===== src/rtl/mem_arbiter_if.sv =====
// Core-side request/response and memory-side signals of mem_arbiter, bundled as one interface.
// The master modport is the system side (core requesters plus memory); the slave modport is the arbiter.
interface mem_arbiter_if;
  logic        if_req;
  logic [31:0] if_addr;
  logic        if_gnt;
  logic        if_rvalid;
  logic [31:0] if_rdata;
  logic        if_err;

  logic        d_req;
  logic        d_we;
  logic [1:0]  d_size;
  logic [31:0] d_addr;
  logic [31:0] d_wdata;
  logic        d_gnt;
  logic        d_rvalid;
  logic [31:0] d_rdata;
  logic        d_err;

  logic        mem_w_enb;
  logic        mem_r_enb;
  logic [31:0] mem_addr;
  logic [31:0] mem_w_data;
  logic [31:0] mem_r_data;

  modport master (
    output if_req, if_addr, d_req, d_we, d_size, d_addr, d_wdata, mem_r_data,
    input  if_gnt, if_rvalid, if_rdata, if_err, d_gnt, d_rvalid, d_rdata, d_err,
    input  mem_w_enb, mem_r_enb, mem_addr, mem_w_data
  );

  modport slave (
    input  if_req, if_addr, d_req, d_we, d_size, d_addr, d_wdata, mem_r_data,
    output if_gnt, if_rvalid, if_rdata, if_err, d_gnt, d_rvalid, d_rdata, d_err,
    output mem_w_enb, mem_r_enb, mem_addr, mem_w_data
  );
endinterface


===== src/rtl/mem_arbiter.sv =====
// Shares one word-wide memory between fetch and load/store ports; 1-cycle response, sub-word stores as 2-cycle RMW.
// Losing/stalled requesters hold req until gnt. ARB_ROUND_ROBIN_EN selects round-robin over fixed D-first priority.
module mem_arbiter #(
  parameter int ADDR_BITS = 10
) (
  input  logic         clk,
  input  logic         rst,
  mem_arbiter_if.slave bus
);

  typedef enum logic {IDLE, RMW} state_t;

  localparam logic [1:0] SZ_BYTE = 2'b00;
  localparam logic [1:0] SZ_HALF = 2'b01;
  localparam logic [1:0] SZ_WORD = 2'b10;
  localparam logic [1:0] SZ_BAD  = 2'b11;

  state_t      state;
  logic [31:0] rmw_addr;
  logic [31:0] rmw_data;

  logic        pick_d;
  logic        if_bad;
  logic        d_bad;
  logic [4:0]  lane_sh;
  logic [31:0] lane_mask;
  logic [31:0] merged;
  logic [31:0] ld_data;

`ifdef ARB_ROUND_ROBIN_EN
  logic        rr_is_d;
  assign pick_d = bus.d_req & (~bus.if_req | rr_is_d);
`else
  assign pick_d = bus.d_req;
`endif

  assign bus.d_gnt  = ~rst & (state == IDLE) & pick_d;
  assign bus.if_gnt = ~rst & (state == IDLE) & bus.if_req & ~pick_d;

  assign if_bad = ((bus.if_addr >> ADDR_BITS) != 32'd0) | (bus.if_addr[1:0] != 2'b00);
  assign d_bad  = ((bus.d_addr >> ADDR_BITS) != 32'd0)
                | (bus.d_size == SZ_BAD)
                | ((bus.d_size == SZ_HALF) & bus.d_addr[0])
                | ((bus.d_size == SZ_WORD) & (bus.d_addr[1:0] != 2'b00));

  // Lane shift is valid for half accesses too, since aligned halves have addr[0]=0.
  assign lane_sh = {bus.d_addr[1:0], 3'b000};

  always_comb begin
    lane_mask = 32'hFFFF_FFFF;
    if (bus.d_size == SZ_BYTE)
      lane_mask = 32'h0000_00FF;
    else if (bus.d_size == SZ_HALF)
      lane_mask = 32'h0000_FFFF;
  end

  assign merged  = (bus.mem_r_data & ~(lane_mask << lane_sh))
                 | ((bus.d_wdata & lane_mask) << lane_sh);
  assign ld_data = (bus.mem_r_data >> lane_sh) & lane_mask;

  always_comb begin
    bus.mem_w_enb  = 1'b0;
    bus.mem_r_enb  = 1'b0;
    bus.mem_addr   = 32'd0;
    bus.mem_w_data = 32'd0;
    if (!rst) begin
      if (state == RMW) begin
        bus.mem_w_enb  = 1'b1;
        bus.mem_addr   = rmw_addr;
        bus.mem_w_data = rmw_data;
      end else if (bus.d_gnt && !d_bad) begin
        bus.mem_addr = {bus.d_addr[31:2], 2'b00};
        if (bus.d_we && bus.d_size == SZ_WORD) begin
          bus.mem_w_enb  = 1'b1;
          bus.mem_w_data = bus.d_wdata;
        end else begin
          bus.mem_r_enb = 1'b1;
        end
      end else if (bus.if_gnt && !if_bad) begin
        bus.mem_r_enb = 1'b1;
        bus.mem_addr  = {bus.if_addr[31:2], 2'b00};
      end
    end
  end

  always_ff @(posedge clk) begin
    if (rst) begin
      state         <= IDLE;
      rmw_addr      <= 32'd0;
      rmw_data      <= 32'd0;
      bus.if_rvalid <= 1'b0;
      bus.if_err    <= 1'b0;
      bus.if_rdata  <= 32'd0;
      bus.d_rvalid  <= 1'b0;
      bus.d_err     <= 1'b0;
      bus.d_rdata   <= 32'd0;
`ifdef ARB_ROUND_ROBIN_EN
      rr_is_d       <= 1'b1;
`endif
    end else begin
      bus.if_rvalid <= 1'b0;
      bus.if_err    <= 1'b0;
      bus.d_rvalid  <= 1'b0;
      bus.d_err     <= 1'b0;
      case (state)
        IDLE: begin
          if (bus.if_gnt) begin
            bus.if_rvalid <= 1'b1;
            bus.if_err    <= if_bad;
            bus.if_rdata  <= if_bad ? 32'd0 : bus.mem_r_data;
          end
          if (bus.d_gnt) begin
            if (d_bad) begin
              bus.d_rvalid <= 1'b1;
              bus.d_err    <= 1'b1;
              bus.d_rdata  <= 32'd0;
            end else if (bus.d_we && bus.d_size != SZ_WORD) begin
              state    <= RMW;
              rmw_addr <= {bus.d_addr[31:2], 2'b00};
              rmw_data <= merged;
            end else begin
              bus.d_rvalid <= 1'b1;
              bus.d_rdata  <= bus.d_we ? 32'd0 : ld_data;
            end
          end
        end
        RMW: begin
          bus.d_rvalid <= 1'b1;
          bus.d_rdata  <= 32'd0;
          state        <= IDLE;
        end
        default: state <= IDLE;
      endcase
`ifdef ARB_ROUND_ROBIN_EN
      if (bus.d_gnt && rr_is_d)
        rr_is_d <= 1'b0;
      else if (bus.if_gnt && !rr_is_d)
        rr_is_d <= 1'b1;
`endif
    end
  end

endmodule


===== src/flat_wrapper.sv =====
// flat-port wrapper written by rule: the top's interface ports become plain ports
module mem_arbiter_flat 
#(
  parameter int ADDR_BITS = 10
)
  (clk, rst, bus_if_req, bus_if_addr, bus_d_req, bus_d_we, bus_d_size, bus_d_addr, bus_d_wdata, bus_mem_r_data, bus_if_gnt, bus_if_rvalid, bus_if_rdata, bus_if_err, bus_d_gnt, bus_d_rvalid, bus_d_rdata, bus_d_err, bus_mem_w_enb, bus_mem_r_enb, bus_mem_addr, bus_mem_w_data);
  mem_arbiter_if bus_i ();
  input  logic clk;
  input  logic rst;
  input wire logic [$bits(bus_i.if_req)-1:0] bus_if_req;
  input wire logic [$bits(bus_i.if_addr)-1:0] bus_if_addr;
  input wire logic [$bits(bus_i.d_req)-1:0] bus_d_req;
  input wire logic [$bits(bus_i.d_we)-1:0] bus_d_we;
  input wire logic [$bits(bus_i.d_size)-1:0] bus_d_size;
  input wire logic [$bits(bus_i.d_addr)-1:0] bus_d_addr;
  input wire logic [$bits(bus_i.d_wdata)-1:0] bus_d_wdata;
  input wire logic [$bits(bus_i.mem_r_data)-1:0] bus_mem_r_data;
  output wire logic [$bits(bus_i.if_gnt)-1:0] bus_if_gnt;
  output wire logic [$bits(bus_i.if_rvalid)-1:0] bus_if_rvalid;
  output wire logic [$bits(bus_i.if_rdata)-1:0] bus_if_rdata;
  output wire logic [$bits(bus_i.if_err)-1:0] bus_if_err;
  output wire logic [$bits(bus_i.d_gnt)-1:0] bus_d_gnt;
  output wire logic [$bits(bus_i.d_rvalid)-1:0] bus_d_rvalid;
  output wire logic [$bits(bus_i.d_rdata)-1:0] bus_d_rdata;
  output wire logic [$bits(bus_i.d_err)-1:0] bus_d_err;
  output wire logic [$bits(bus_i.mem_w_enb)-1:0] bus_mem_w_enb;
  output wire logic [$bits(bus_i.mem_r_enb)-1:0] bus_mem_r_enb;
  output wire logic [$bits(bus_i.mem_addr)-1:0] bus_mem_addr;
  output wire logic [$bits(bus_i.mem_w_data)-1:0] bus_mem_w_data;
  assign bus_i.if_req = bus_if_req;
  assign bus_i.if_addr = bus_if_addr;
  assign bus_i.d_req = bus_d_req;
  assign bus_i.d_we = bus_d_we;
  assign bus_i.d_size = bus_d_size;
  assign bus_i.d_addr = bus_d_addr;
  assign bus_i.d_wdata = bus_d_wdata;
  assign bus_i.mem_r_data = bus_mem_r_data;
  assign bus_if_gnt = bus_i.if_gnt;
  assign bus_if_rvalid = bus_i.if_rvalid;
  assign bus_if_rdata = bus_i.if_rdata;
  assign bus_if_err = bus_i.if_err;
  assign bus_d_gnt = bus_i.d_gnt;
  assign bus_d_rvalid = bus_i.d_rvalid;
  assign bus_d_rdata = bus_i.d_rdata;
  assign bus_d_err = bus_i.d_err;
  assign bus_mem_w_enb = bus_i.mem_w_enb;
  assign bus_mem_r_enb = bus_i.mem_r_enb;
  assign bus_mem_addr = bus_i.mem_addr;
  assign bus_mem_w_data = bus_i.mem_w_data;
  mem_arbiter #(.ADDR_BITS(ADDR_BITS)) u_core (.clk(clk), .rst(rst), .bus(bus_i));
endmodule

===== config.mk =====
export PLATFORM = ihp-sg13g2
export DESIGN_NAME = mem_arbiter_flat
export DESIGN_NICKNAME = d
export VERILOG_FILES = /design/src/rtl/mem_arbiter_if.sv /design/src/rtl/mem_arbiter.sv /design/src/flat_wrapper.sv
export SDC_FILE = /design/constraint.sdc
export NUM_CORES = 1
export LEC_CHECK = 0
export BUFFER_PORTS_ARGS = -buffer_cell sg13g2_buf_2
export CORE_ASPECT_RATIO = 1.5
export CORE_MARGIN = 22
export CORE_UTILIZATION = 50
export DETAILED_ROUTE_END_ITERATION = 16
export PLACE_DENSITY = 0.79
export SLEW_MARGIN = 10
export SYNTH_ARGS = -nofsm -noshare
export SYNTH_HDL_FRONTEND = slang
export SYNTH_SLANG_ARGS = --single-unit

===== constraint.sdc =====
create_clock -name clk -period 3.6 [get_ports clk]
set_clock_uncertainty 0.1 [all_clocks]
set_input_delay 0.54 -clock clk [delete_from_list [all_inputs] [get_ports clk]]
set_output_delay 0.54 -clock clk [all_outputs]
set_load 0.01 [all_outputs]

## After elaboration in Yosys (flattened, before gate mapping)

Cells that the tools add are included.

- Bits of input ports: 135
- Bits in registers: 131
- Logic and storage cells: 91
- Output and inout bits: 136

- Bitwise gates (word level): 21
- Eq/ne operators: 6
- Muxes and demuxes: 35
- Reductions and logical operators: 17
- Shift operators: 3

Operator list:

| operator | count |
|---|---|
| two-way mux 32 bit | 15 |
| bitwise AND 32 bit | 3 |
| case mux 32 bit (2 select lines) | 1 |
| nonzero test 32 bit | 2 |
| << shifter 32 x 5 -> 32 bit | 2 |
| inverter 32 bit | 1 |
| bitwise OR 32 bit | 1 |
| >> shifter 32 x 5 -> 32 bit | 1 |
| two-way mux 1 bit | 17 |
| bitwise AND 1 bit | 6 |
| inverter 1 bit | 6 |
| OR reduction 3 bit | 2 |
| equality test 2 bit, second input constant | 2 |
| logical AND 1 bit | 4 |
| bitwise OR 1 bit | 4 |
| case mux 1 bit (2 select lines) | 2 |
| AND reduction 2 bit | 2 |
| AND reduction 4 bit | 1 |
| nonzero test 2 bit | 2 |
| inequality test 3 x 2 -> 1 bit, second input constant | 1 |
| equality test 2 x 1 -> 1 bit, second input constant | 1 |
| zero test 1 bit | 2 |
| zero test 2 bit | 1 |
| inequality test 2 x 1 -> 1 bit, second input constant | 1 |
| 2 further kinds | 2 |

## Depth between registers and ports, before layout

Gate-level depths: netlist of the first run.

- Depth after elaboration: 9
- Depth in mapped cells: 9
- Depth with buffers taken out: 6

## Least setup slack after synthesis of the first run

Ideal clock, no wire load.

- Path type: in2out
- Start: in bus_d_addr[10]
- End: out bus_mem_w_data[0]
- Slack: 1.301 ns
- Path buffers: 3
- Data required time: 2.960 ns
- Arrival time: 1.659 ns
- Cell stages on the path: 8
- Cells stage by stage: nor4_2 nand4_1 nor4_2 buf_8 and3_1 buf_8 buf_16 a21o_1

- Cells in the longest elaborated chain, start to end: 9

RTL lines:

| item | line | source |
|---|---|---|
| from (decl) | flat_wrapper.sv:15 | `input wire logic [$bits(bus_i.d_addr)-1:0] bus_d_addr;` |
| nonzero test 32 bit | mem_arbiter.sv:41 | `assign d_bad = ((bus.d_addr >> ADDR_BITS) != 32'd0)` |
| bitwise OR 1 bit | mem_arbiter.sv:42 | `\| (bus.d_size == SZ_BAD)` |
| bitwise OR 1 bit | mem_arbiter.sv:43 | `\| ((bus.d_size == SZ_HALF) & bus.d_addr[0])` |
| bitwise OR 1 bit | mem_arbiter.sv:44 | `\| ((bus.d_size == SZ_WORD) & (bus.d_addr[1:0] != 2'b00));` |
| zero test 1 bit | mem_arbiter.sv:71 | `end else if (bus.d_gnt && !d_bad) begin` |
| logical AND 1 bit | mem_arbiter.sv:71 |  |
| two-way mux 32 bit | mem_arbiter.sv:71 |  |
| two-way mux 32 bit | mem_arbiter.sv:67 | `if (state == RMW) begin` |
| two-way mux 32 bit | mem_arbiter.sv:66 | `if (!rst) begin` |
| to (decl) | flat_wrapper.sv:29 | `output wire logic [$bits(bus_i.mem_w_data)-1:0] bus_mem_w_data;` |

No other way between the ends.

## Final worst setup path of the first run

- Start: in bus_d_addr[28]
- End: out bus_mem_w_data[28]

The elaborated chain is that of the path after synthesis.

==> metrics.cfg, run 1 <==
[run_status]
status = finished with violations
violations = fanout limit

[finish]
nNetsFinal = 1490
layout-drive-gt1-share = 0.240
final_cell_mix = buf_2 (268), nand2_1 (154), dfrbpq_1 (131), tiehi (131), a21oi_1 (92)
syn2layout_area_growth_pct = 35.2
final_common_cell = buf_2
utilization = 0.684
antennaDiodeCount = 0

[sta]
worst_slack_ps = 667
post-route-period-util = 0.815
final_hold_viol_count = 0
drv_fanout = 1
fmax_mhz = 341
tightest_slew_ps = 490
setup_viol = 0
rsz0062_at_grt = false
tns_ps = 0
slew_headroom = 0.805
maxSlewViolCount = 0
fin_crit_ps = 2930

[worst_setup_path]
crit_type = primary input to primary output
critPathRequiredTime_ps = 2960
r2r-end = u_core.rmw_data[26]$_SDFFE_PP0P_
critical_path_depth = 9
timing.critical_path.to = bus_mem_w_data[28]
max_stage_delay_ps = 320
cp_slowest_cell = nand4_1
start_kind = primary input
rrSetupSlack_ps = 1590
worstPathMaxFanout = 8
critical_path.top_delay_family = simple AND/OR/NAND/NOR gates
path_buf_inv = 4
crit_start = bus_d_addr[28]
r2r_start = u_core.state$_SDFF_PP0_
rr_worst_depth = 8
arrival_ps = 2290
cp-end-kind = primary output
path_cells = buf_2 > nor4_2 > nand4_1 > nor4_2 > and3_1 > buf_1 > buf_1 > a21o_1 > buf_2

[global_route]
antenna_found_initial = 0
grt_pass1_vias = 7748
grt_overflow_total = 0
grt_first_pass_wirelength_mm = 58.7
grt_use_total = 0.122
grt_max_degree = 17

[floorplanning]
die_w_um = 179
dieArea_um2 = 44000
die_h_um = 246
rows = 53
io-pin-count = 271
core_um2 = 26900
n_tap_cell = 0
initial_core_util = 0.506

[routing]
via_per_inst = 5.77
drc = 0
wl_mm = 40.5
drt_pass1_iterations = 4
routedWlPerCell_um = 29.9
dr_total_vias = 7824
drt_iter0_drc = 647
postRouteAntennaNets = 0

[power_and_ir_drop]
power_frac_clock = 0.459
p_int_mw = 3.39
swShare = 0.172
p_switching_mw = 0.701
p_seq_frac = 0.483
leakage_nw = 637
p_per_area_nw_per_um2 = 222
ir_worst_vdd_mv = 3.63
pwr-share-comb = 0.058

[run]
drv_cap = 0

[clock_tree]
cts.repair.resized = 0
root_buffer = buf_8
cts_buffer_depth = 3
cts_tree = built
cts_setup_buffers = 0
cts_sinks = 131
cts-buffers-inserted = 49
htreeDepth = 5
clkTransAtPathRegs_ps = 20
ctsHoldBuffers = 0
insertion_delay_ps = 360

[logic_synthesis]
netlist-cell-type-count = 32
synthCells = 893
ys_seq_area_frac = 0.471
ys_ff_latch = 131
syn_area_um2 = 13600
yosys_warnings = 1
syn_area_per_cell_um2 = 15.3
ys_dominant_reg_cell = dfrbpq_1

[place]
portBuffers = 268
dpl.hpwl_mm = 32.7
gp_congestion = 0.615
dp_slack_ps = 749

[min_path]
worstHoldPathType = flip-flop to flip-flop

## cell families after synthesis
kind of cell           Yosys count  synth area share
AND/OR/NAND/NOR                387             0.246
AO/OA/AOI/OAI                  236             0.179
flip-flops                     131             0.471
buffers and inverters          112            0.0699
multiplexers                    25            0.0333
other                            2           0.00107
## worst min-delay path by stage
stage               depth (start not counted)                                to                             start  slack [ps]
detailed placement                          1  u_core.rmw_addr[21]$_SDFFE_PP0P_  u_core.rmw_addr[21]$_SDFFE_PP0P_         160
CTS                                         1  u_core.rmw_addr[23]$_SDFFE_PP0P_  u_core.rmw_addr[23]$_SDFFE_PP0P_         170
finish                                      1  u_core.rmw_addr[23]$_SDFFE_PP0P_  u_core.rmw_addr[23]$_SDFFE_PP0P_         170
global route                                1  u_core.rmw_addr[15]$_SDFFE_PP0P_  u_core.rmw_addr[15]$_SDFFE_PP0P_         180
global placement                            1  u_core.rmw_addr[17]$_SDFFE_PP0P_  u_core.rmw_addr[17]$_SDFFE_PP0P_         160
floorplan                                   1  u_core.rmw_addr[10]$_SDFFE_PP0P_  u_core.rmw_addr[10]$_SDFFE_PP0P_         150
## through the flow
stage | power [mW] | instance area, um^2 | cells | hold WS (ps)
after global placement | 2.22 | 16900 | 1304 | 162
after CTS | 4.09 | 18400 | 1356 | 171
after floorplan | 2.11 | 14600 | 1024 | 153
after detailed placement | 2.22 | 16900 | 1304 | 163
final | 4.09 | 18400 | 1356 | 168
after global routing | 4.19 | 18400 | 1356 | 177
## sequential cells by signal, indices dropped and copies added (netlist names)
name                  cells
u_core.bus.d_rdata       32
u_core.bus.if_rdata      32
u_core.rmw_data          32
u_core.rmw_addr          30
u_core.bus.d_err          1
u_core.bus.d_rvalid       1
u_core.bus.if_err         1
u_core.bus.if_rvalid      1
u_core.state              1
## worst reg2reg max path, delay by kind of cell, from the launching register on
kind / cells / stage delay (ps)
flops: 1 / 240
compound gates: 1 / 90
buf+inv: 3 / 580
simple gates: 4 / 870
## Yosys cell counts, types with 4 or more instances
master    count  area [um^2]
nor2_1       19          138
nor2b_1      11         99.8
dfrbpq_1    131         6420
nand2_1     154         1120
buf_2        19          172
nand2b_1     34          308
inv_1        32          174
nand4_1       4         43.5
a21o_1       49          622
a22oi_1      12          130
o21ai_1      65          590
a221oi_1     17          247
nand3b_1      8          102
nor4_2        6          131
and2_1       81          735
or2_1         5         45.4
mux2_1       25          454
nor4_1        8         87.1
a21oi_1      92          835
buf_1        54          392
nand3_1      50          454
## metal layers
| metal | vias to the layer above | track usage | wire [um] | share of wire |
|---|---|---|---|---|
| Metal2 | 3605 | 0.314 | 20600 | 0.51 |
| Metal5 | - | 0 | 53 | 0.0013 |
| Metal1 | 3926 | - | - | - |
| Metal4 | 10 | 0.00375 | 2260 | 0.056 |
| Metal3 | 283 | 0.183 | 17600 | 0.44 |
## cell type report
class	instances	area [um^2]
Clock buffer	49	1500
Clock inverter	3	16.3
Fill cell	1386	8510
Inverter	33	181
Multi-Input combinational cell	648	6240
Sequential cell	131	6420
Tie cell	133	965
Timing Repair Buffer	359	3090
## power by group through the flow
stage               clock [mW]  combinational [mW]  sequential (mW)
finish                    1.87               0.238             1.97
detailed placement           0               0.230             1.99
global route              1.96               0.258             1.97
CTS                       1.88               0.231             1.97
floorplan                    0               0.118             1.99
global placement             0               0.228             1.99
Note: power is estimated with default switching activity, not from simulation.
==> inputs of run 2 (changes only) <==
CORE_UTILIZATION = 48   (was 50)
clock period = 2.4 ns   (was 3.6 ns; I/O delays follow)
==> metrics.cfg, run 2 (same netlist as run 1, synthesis figures left out) <==
[sta]
fin_crit_ps = 2200
maxSlewViolCount = 0
rsz0062_at_grt = false
post-route-period-util = 0.918
fmax_mhz = 454
drv_fanout = 1
tns_ps = 0
setup_viol = 0
tightest_slew_ps = 437
slew_headroom = 0.826
holdWs_ps = 78.6
worst_slack_ps = 196
final_hold_viol_count = 0

[floorplanning]
core_um2 = 28000
dieArea_um2 = 45500
die_w_um = 182
initial_core_util = 0.486
rows = 54
die_h_um = 250
n_tap_cell = 0
io-pin-count = 271

[power_and_ir_drop]
ir_worst_vdd_mv = 3.93
leakage_nw = 703
total_power_mw = 6.13
p_per_area_nw_per_um2 = 330

[finish]
final_common_cell = buf_2
syn2layout_area_growth_pct = 36.1
antennaDiodeCount = 0
nNetsFinal = 1498
top_regs = u_core.bus.d_rdata (32), u_core.bus.if_rdata (32), u_core.rmw_data (32)
final_cell_mix = buf_2 (271), nand2_1 (153), dfrbpq_1 (131), tiehi (131)
layout-drive-gt1-share = 0.246

[run_status]
status = finished with violations
violations = fanout limit

[place]
gp_congestion = 0.629
dpl.hpwl_mm = 33.2
dp_slack_ps = 233
portBuffers = 268

[routing]
highest_layer = Metal5
routedWlPerCell_um = 29.8
postRouteAntennaNets = 0
drc = 0
wl_mm = 40.6
drt_pass1_iterations = 5
wl_metal3_mm = 17.5
wirelength_metal2_mm = 20.1
drt_iter0_drc = 582
wl_metal4_mm = 2.93
via_per_inst = 5.88
dr_total_vias = 8017

[worst_setup_path]
arrival_ps = 1740
worstPathMaxFanout = 8
crit_type = flip-flop to primary output
cp-end-kind = primary output
rrSetupSlack_ps = 640
rr_worst_depth = 8
critPathRequiredTime_ps = 1940
start_kind = flip-flop

[global_route]
grt_max_degree = 17
grt_first_pass_wirelength_mm = 58.9
grt_pass1_vias = 7759
antenna_found_initial = 0
grt_overflow_total = 0
grt_use_total = 0.118

[clock_tree]
ctsHoldBuffers = 0
cts_sinks = 131
cts_setup_buffers = 0
cts_buffer_depth = 3
clkTransAtPathRegs_ps = 20
root_buffer = buf_8
cts-buffers-inserted = 49
cts_tree = built
insertion_delay_ps = 360
htreeDepth = 5

[min_path]
hold_depth = 3
worstHoldPathType = primary input to flip-flop

[run]
drv_cap = 0

-- run 2: changes by cell type in the layout (fill, tap and decap cells not counted) --
cell,previous run,this run
nor2_2,0,1
buf_8,33,36
buf_2,268,271
buf_4,0,1
nand2_2,0,1
buf_1,91,92
nand2_1,154,153
nor2_1,19,18
-- run 2: final timing paths --
| path | start | to |
|---|---|---|
| hold / removal | bus_d_addr[8] | u_core.rmw_addr[8]$_SDFFE_PP0P_ |
| setup reg to reg | u_core.state$_SDFF_PP0_ | u_core.bus.if_rdata[1]$_SDFFE_PP0P_ |
| setup / recovery | u_core.state$_SDFF_PP0_ | bus_mem_w_data[4] |
| hold reg to reg | u_core.rmw_addr[17]$_SDFFE_PP0P_ | u_core.rmw_addr[17]$_SDFFE_PP0P_ |
-- run 2: what timing repair did --
| action | 4_1_cts | 5_1_grt |
|---|---|---|
| endpoints found under the hold margin | 0 | 0 |
| endpoints found under the setup margin | 0 | 3 |
| resized for setup | 0 | 2 |
-- run 2: area by class of cell --
class                           instances  area [um^2]
Clock buffer                           49         1500
Clock inverter                          3         16.3
Fill cell                            1443         9470
Inverter                               33          181
Multi-Input combinational cell        648         6250
Sequential cell                       131         6420
Tie cell                              133          965
Timing Repair Buffer                  367         3210
-- run 2: per-layer routing --
metal | track usage | vias up
Metal5 | 0 | -
Metal4 | 0.00522 | 4
Metal3 | 0.176 | 366
Metal2 | 0.309 | 3707
Metal1 | - | 3940
-- run 2: critical path: stages, from the launching register on --
cell      delay [ps]
dfrbpq_1         250
nor2_1           110
nand2_1          150
nor4_2           190
and3_1           270
buf_8            140
buf_8             80
a21o_1           110
buf_2             90
-- run 2: through the flow --
step	instances	area, um^2	util
after floorplan	1024	14600	-
after global placement	1312	17000	0.607
after detailed placement	1312	17000	0.607
after CTS	1364	18500	0.662
after global routing	1364	18500	0.662
final	1364	18500	0.662
-- run 2: where the power goes --
part           total, mW  internal (mW)  switching (mW)
registers           2.96           2.96        0.000382
logic              0.355          0.141           0.213
clock network       2.81           1.98           0.836
==> inputs of run 3 (changes only) <==
CELL_PAD_IN_SITES_DETAIL_PLACEMENT = 1   (was default)
CELL_PAD_IN_SITES_GLOBAL_PLACEMENT = 1   (was default)
CORE_UTILIZATION = 36   (was 48)
PLACE_DENSITY = default   (was 0.79)
PLACE_DENSITY_LB_ADDON = 0.1   (was default)
==> metrics.cfg, run 3 (same netlist as run 1, synthesis figures left out) <==
[routing]
drt_pass1_iterations = 4
via_per_inst = 5.54
postRouteAntennaNets = 0
wl_mm = 44.8
routedWlPerCell_um = 32.8
drt_iter0_drc = 393
dr_total_vias = 7563
drc = 0

[finish]
layout-drive-gt1-share = 0.246
final_cell_mix = buf_2 (272), nand2_1 (153), dfrbpq_1 (131), tiehi (131), buf_1 (93)
top_regs = u_core.bus.d_rdata (32), u_core.bus.if_rdata (32), u_core.rmw_data (32)
syn2layout_area_growth_pct = 36.0
antennaDiodeCount = 0
utilization = 0.499
final_common_cell = buf_2
nNetsFinal = 1499

[worst_setup_path]
arrival_ps = 1810
r2r-end = u_core.rmw_data[9]$_SDFFE_PP0P_
cp-end-kind = primary output
critical_path_depth = 9
path_cells = buf_2 > nor4_1 > nand2_2 > nor4_2 > and3_2 > buf_8 > buf_1 > a21o_1 > buf_2
crit_type = primary input to primary output
worstPathMaxFanout = 8
critPathRequiredTime_ps = 1940
rr_worst_depth = 8
critical_path.top_delay_family = simple AND/OR/NAND/NOR gates
rrSetupSlack_ps = 600
cp_slowest_cell = nor4_1
max_stage_delay_ps = 300
crit_top_cell = buf_2
path_buf_inv = 4
timing.critical_path.to = bus_mem_w_data[11]
r2r_start = u_core.state$_SDFF_PP0_
start_kind = primary input
crit_start = bus_d_addr[18]

[min_path]
worstHoldPathType = primary input to flip-flop

[global_route]
antenna_found_initial = 0
grt_overflow_total = 0
grt_max_degree = 17
grt_first_pass_wirelength_mm = 64.5
grt_pass1_vias = 8116
grt_use_total = 0.103

[power_and_ir_drop]
leakage_nw = 1140
p_per_area_nw_per_um2 = 332
ir_worst_vdd_mv = 5.68
total_power_mw = 6.16

[clock_tree]
cts-buffers-inserted = 49
cts_tree = built
clkTransAtPathRegs_ps = 20
cts_buffer_depth = 3
htreeDepth = 5
insertion_delay_ps = 360
cts_setup_buffers = 0
cts_sinks = 131
root_buffer = buf_8

[floorplanning]
rows = 62
core_um2 = 37100
n_tap_cell = 0
die_w_um = 203
initial_core_util = 0.367
dieArea_um2 = 57300
die_h_um = 282
io-pin-count = 271

[sta]
tightest_slew_ps = 425
tns_ps = 0
final_hold_viol_count = 0
rsz0062_at_grt = false
fin_crit_ps = 2270
maxSlewViolCount = 0
fmax_mhz = 441
drv_fanout = 1
slew_headroom = 0.830
setup_viol = 0
post-route-period-util = 0.944

[run_status]
violations = fanout limit
status = finished with violations

[place]
dpl.hpwl_mm = 36.8
gp_congestion = 0.611
portBuffers = 268

[run]
drv_cap = 0

run 3: final cells by class:
| class | count | area, um^2 |
|---|---|---|
| fillers | 2653 | 18600 |
| flip-flops and latches | 131 | 6420 |
| multi-input cells | 648 | 6250 |
| repair buffers | 368 | 3200 |
| clock buffers | 49 | 1500 |
| tie cells | 133 | 965 |
| inverters | 33 | 181 |
| clock inverters | 3 | 16.3 |
run 3: how the worst min path moves through the flow:
stage	start	endpoint	slack, ps	depth (start not counted)
2_1_floorplan	u_core.rmw_addr[10]$_SDFFE_PP0P_	u_core.rmw_addr[10]$_SDFFE_PP0P_	150	1
3_3_place_gp	u_core.rmw_addr[23]$_SDFFE_PP0P_	u_core.rmw_addr[23]$_SDFFE_PP0P_	160	1
3_5_place_dp	u_core.rmw_addr[21]$_SDFFE_PP0P_	u_core.rmw_addr[21]$_SDFFE_PP0P_	160	1
4_1_cts	bus_d_addr[2]	u_core.rmw_addr[2]$_SDFFE_PP0P_	40	3
5_1_grt	bus_mem_r_data[4]	u_core.bus.if_rdata[4]$_SDFFE_PP0P_	30	3
6_report	bus_d_addr[2]	u_core.rmw_addr[2]$_SDFFE_PP0P_	80	3
run 3: per-layer routing:
layer / wire [um] / track usage
Metal3: 20400 / 0.164
Metal4: 1010 / 0.00176
Metal2: 23400 / 0.257
Metal5: 0 / 0
run 3: repair_timing:
| item | 4_1_cts | 5_1_grt |
|---|---|---|
| gates resized for setup | 0 | 3 |
| endpoints found under the setup margin | 0 | 19 |
| hold buffers | 0 | 0 |
| endpoints found under the hold margin | 0 | 0 |
run 3: worst reg2reg max path, stage by stage, from the launching register on:
cell and delay (ps):
dfrbpq_1 250, or2_1 160, nor4_1 160, nand4_1 290
buf_1 180, buf_1 170, buf_1 160, a21o_1 140
a21oi_1 80
run 3: power breakdown:
group	total [mW]	switching [mW]	internal, mW
Sequential	2.96	0.000376	2.96
Clock	2.83	0.847	1.98
Combinational	0.368	0.226	0.142
run 3: stage by stage:
step                      setup slack, ps  hold slack [ps]  cells  area, um^2
after CTS                            78.8             41.4   1365       18500
after global routing                 9.19             34.2   1365       18500
after global placement               95.1              163   1313       17000
final                                 133             76.9   1365       18500
after floorplan                       461              153   1024       14600
after detailed placement             76.9              163   1313       17000
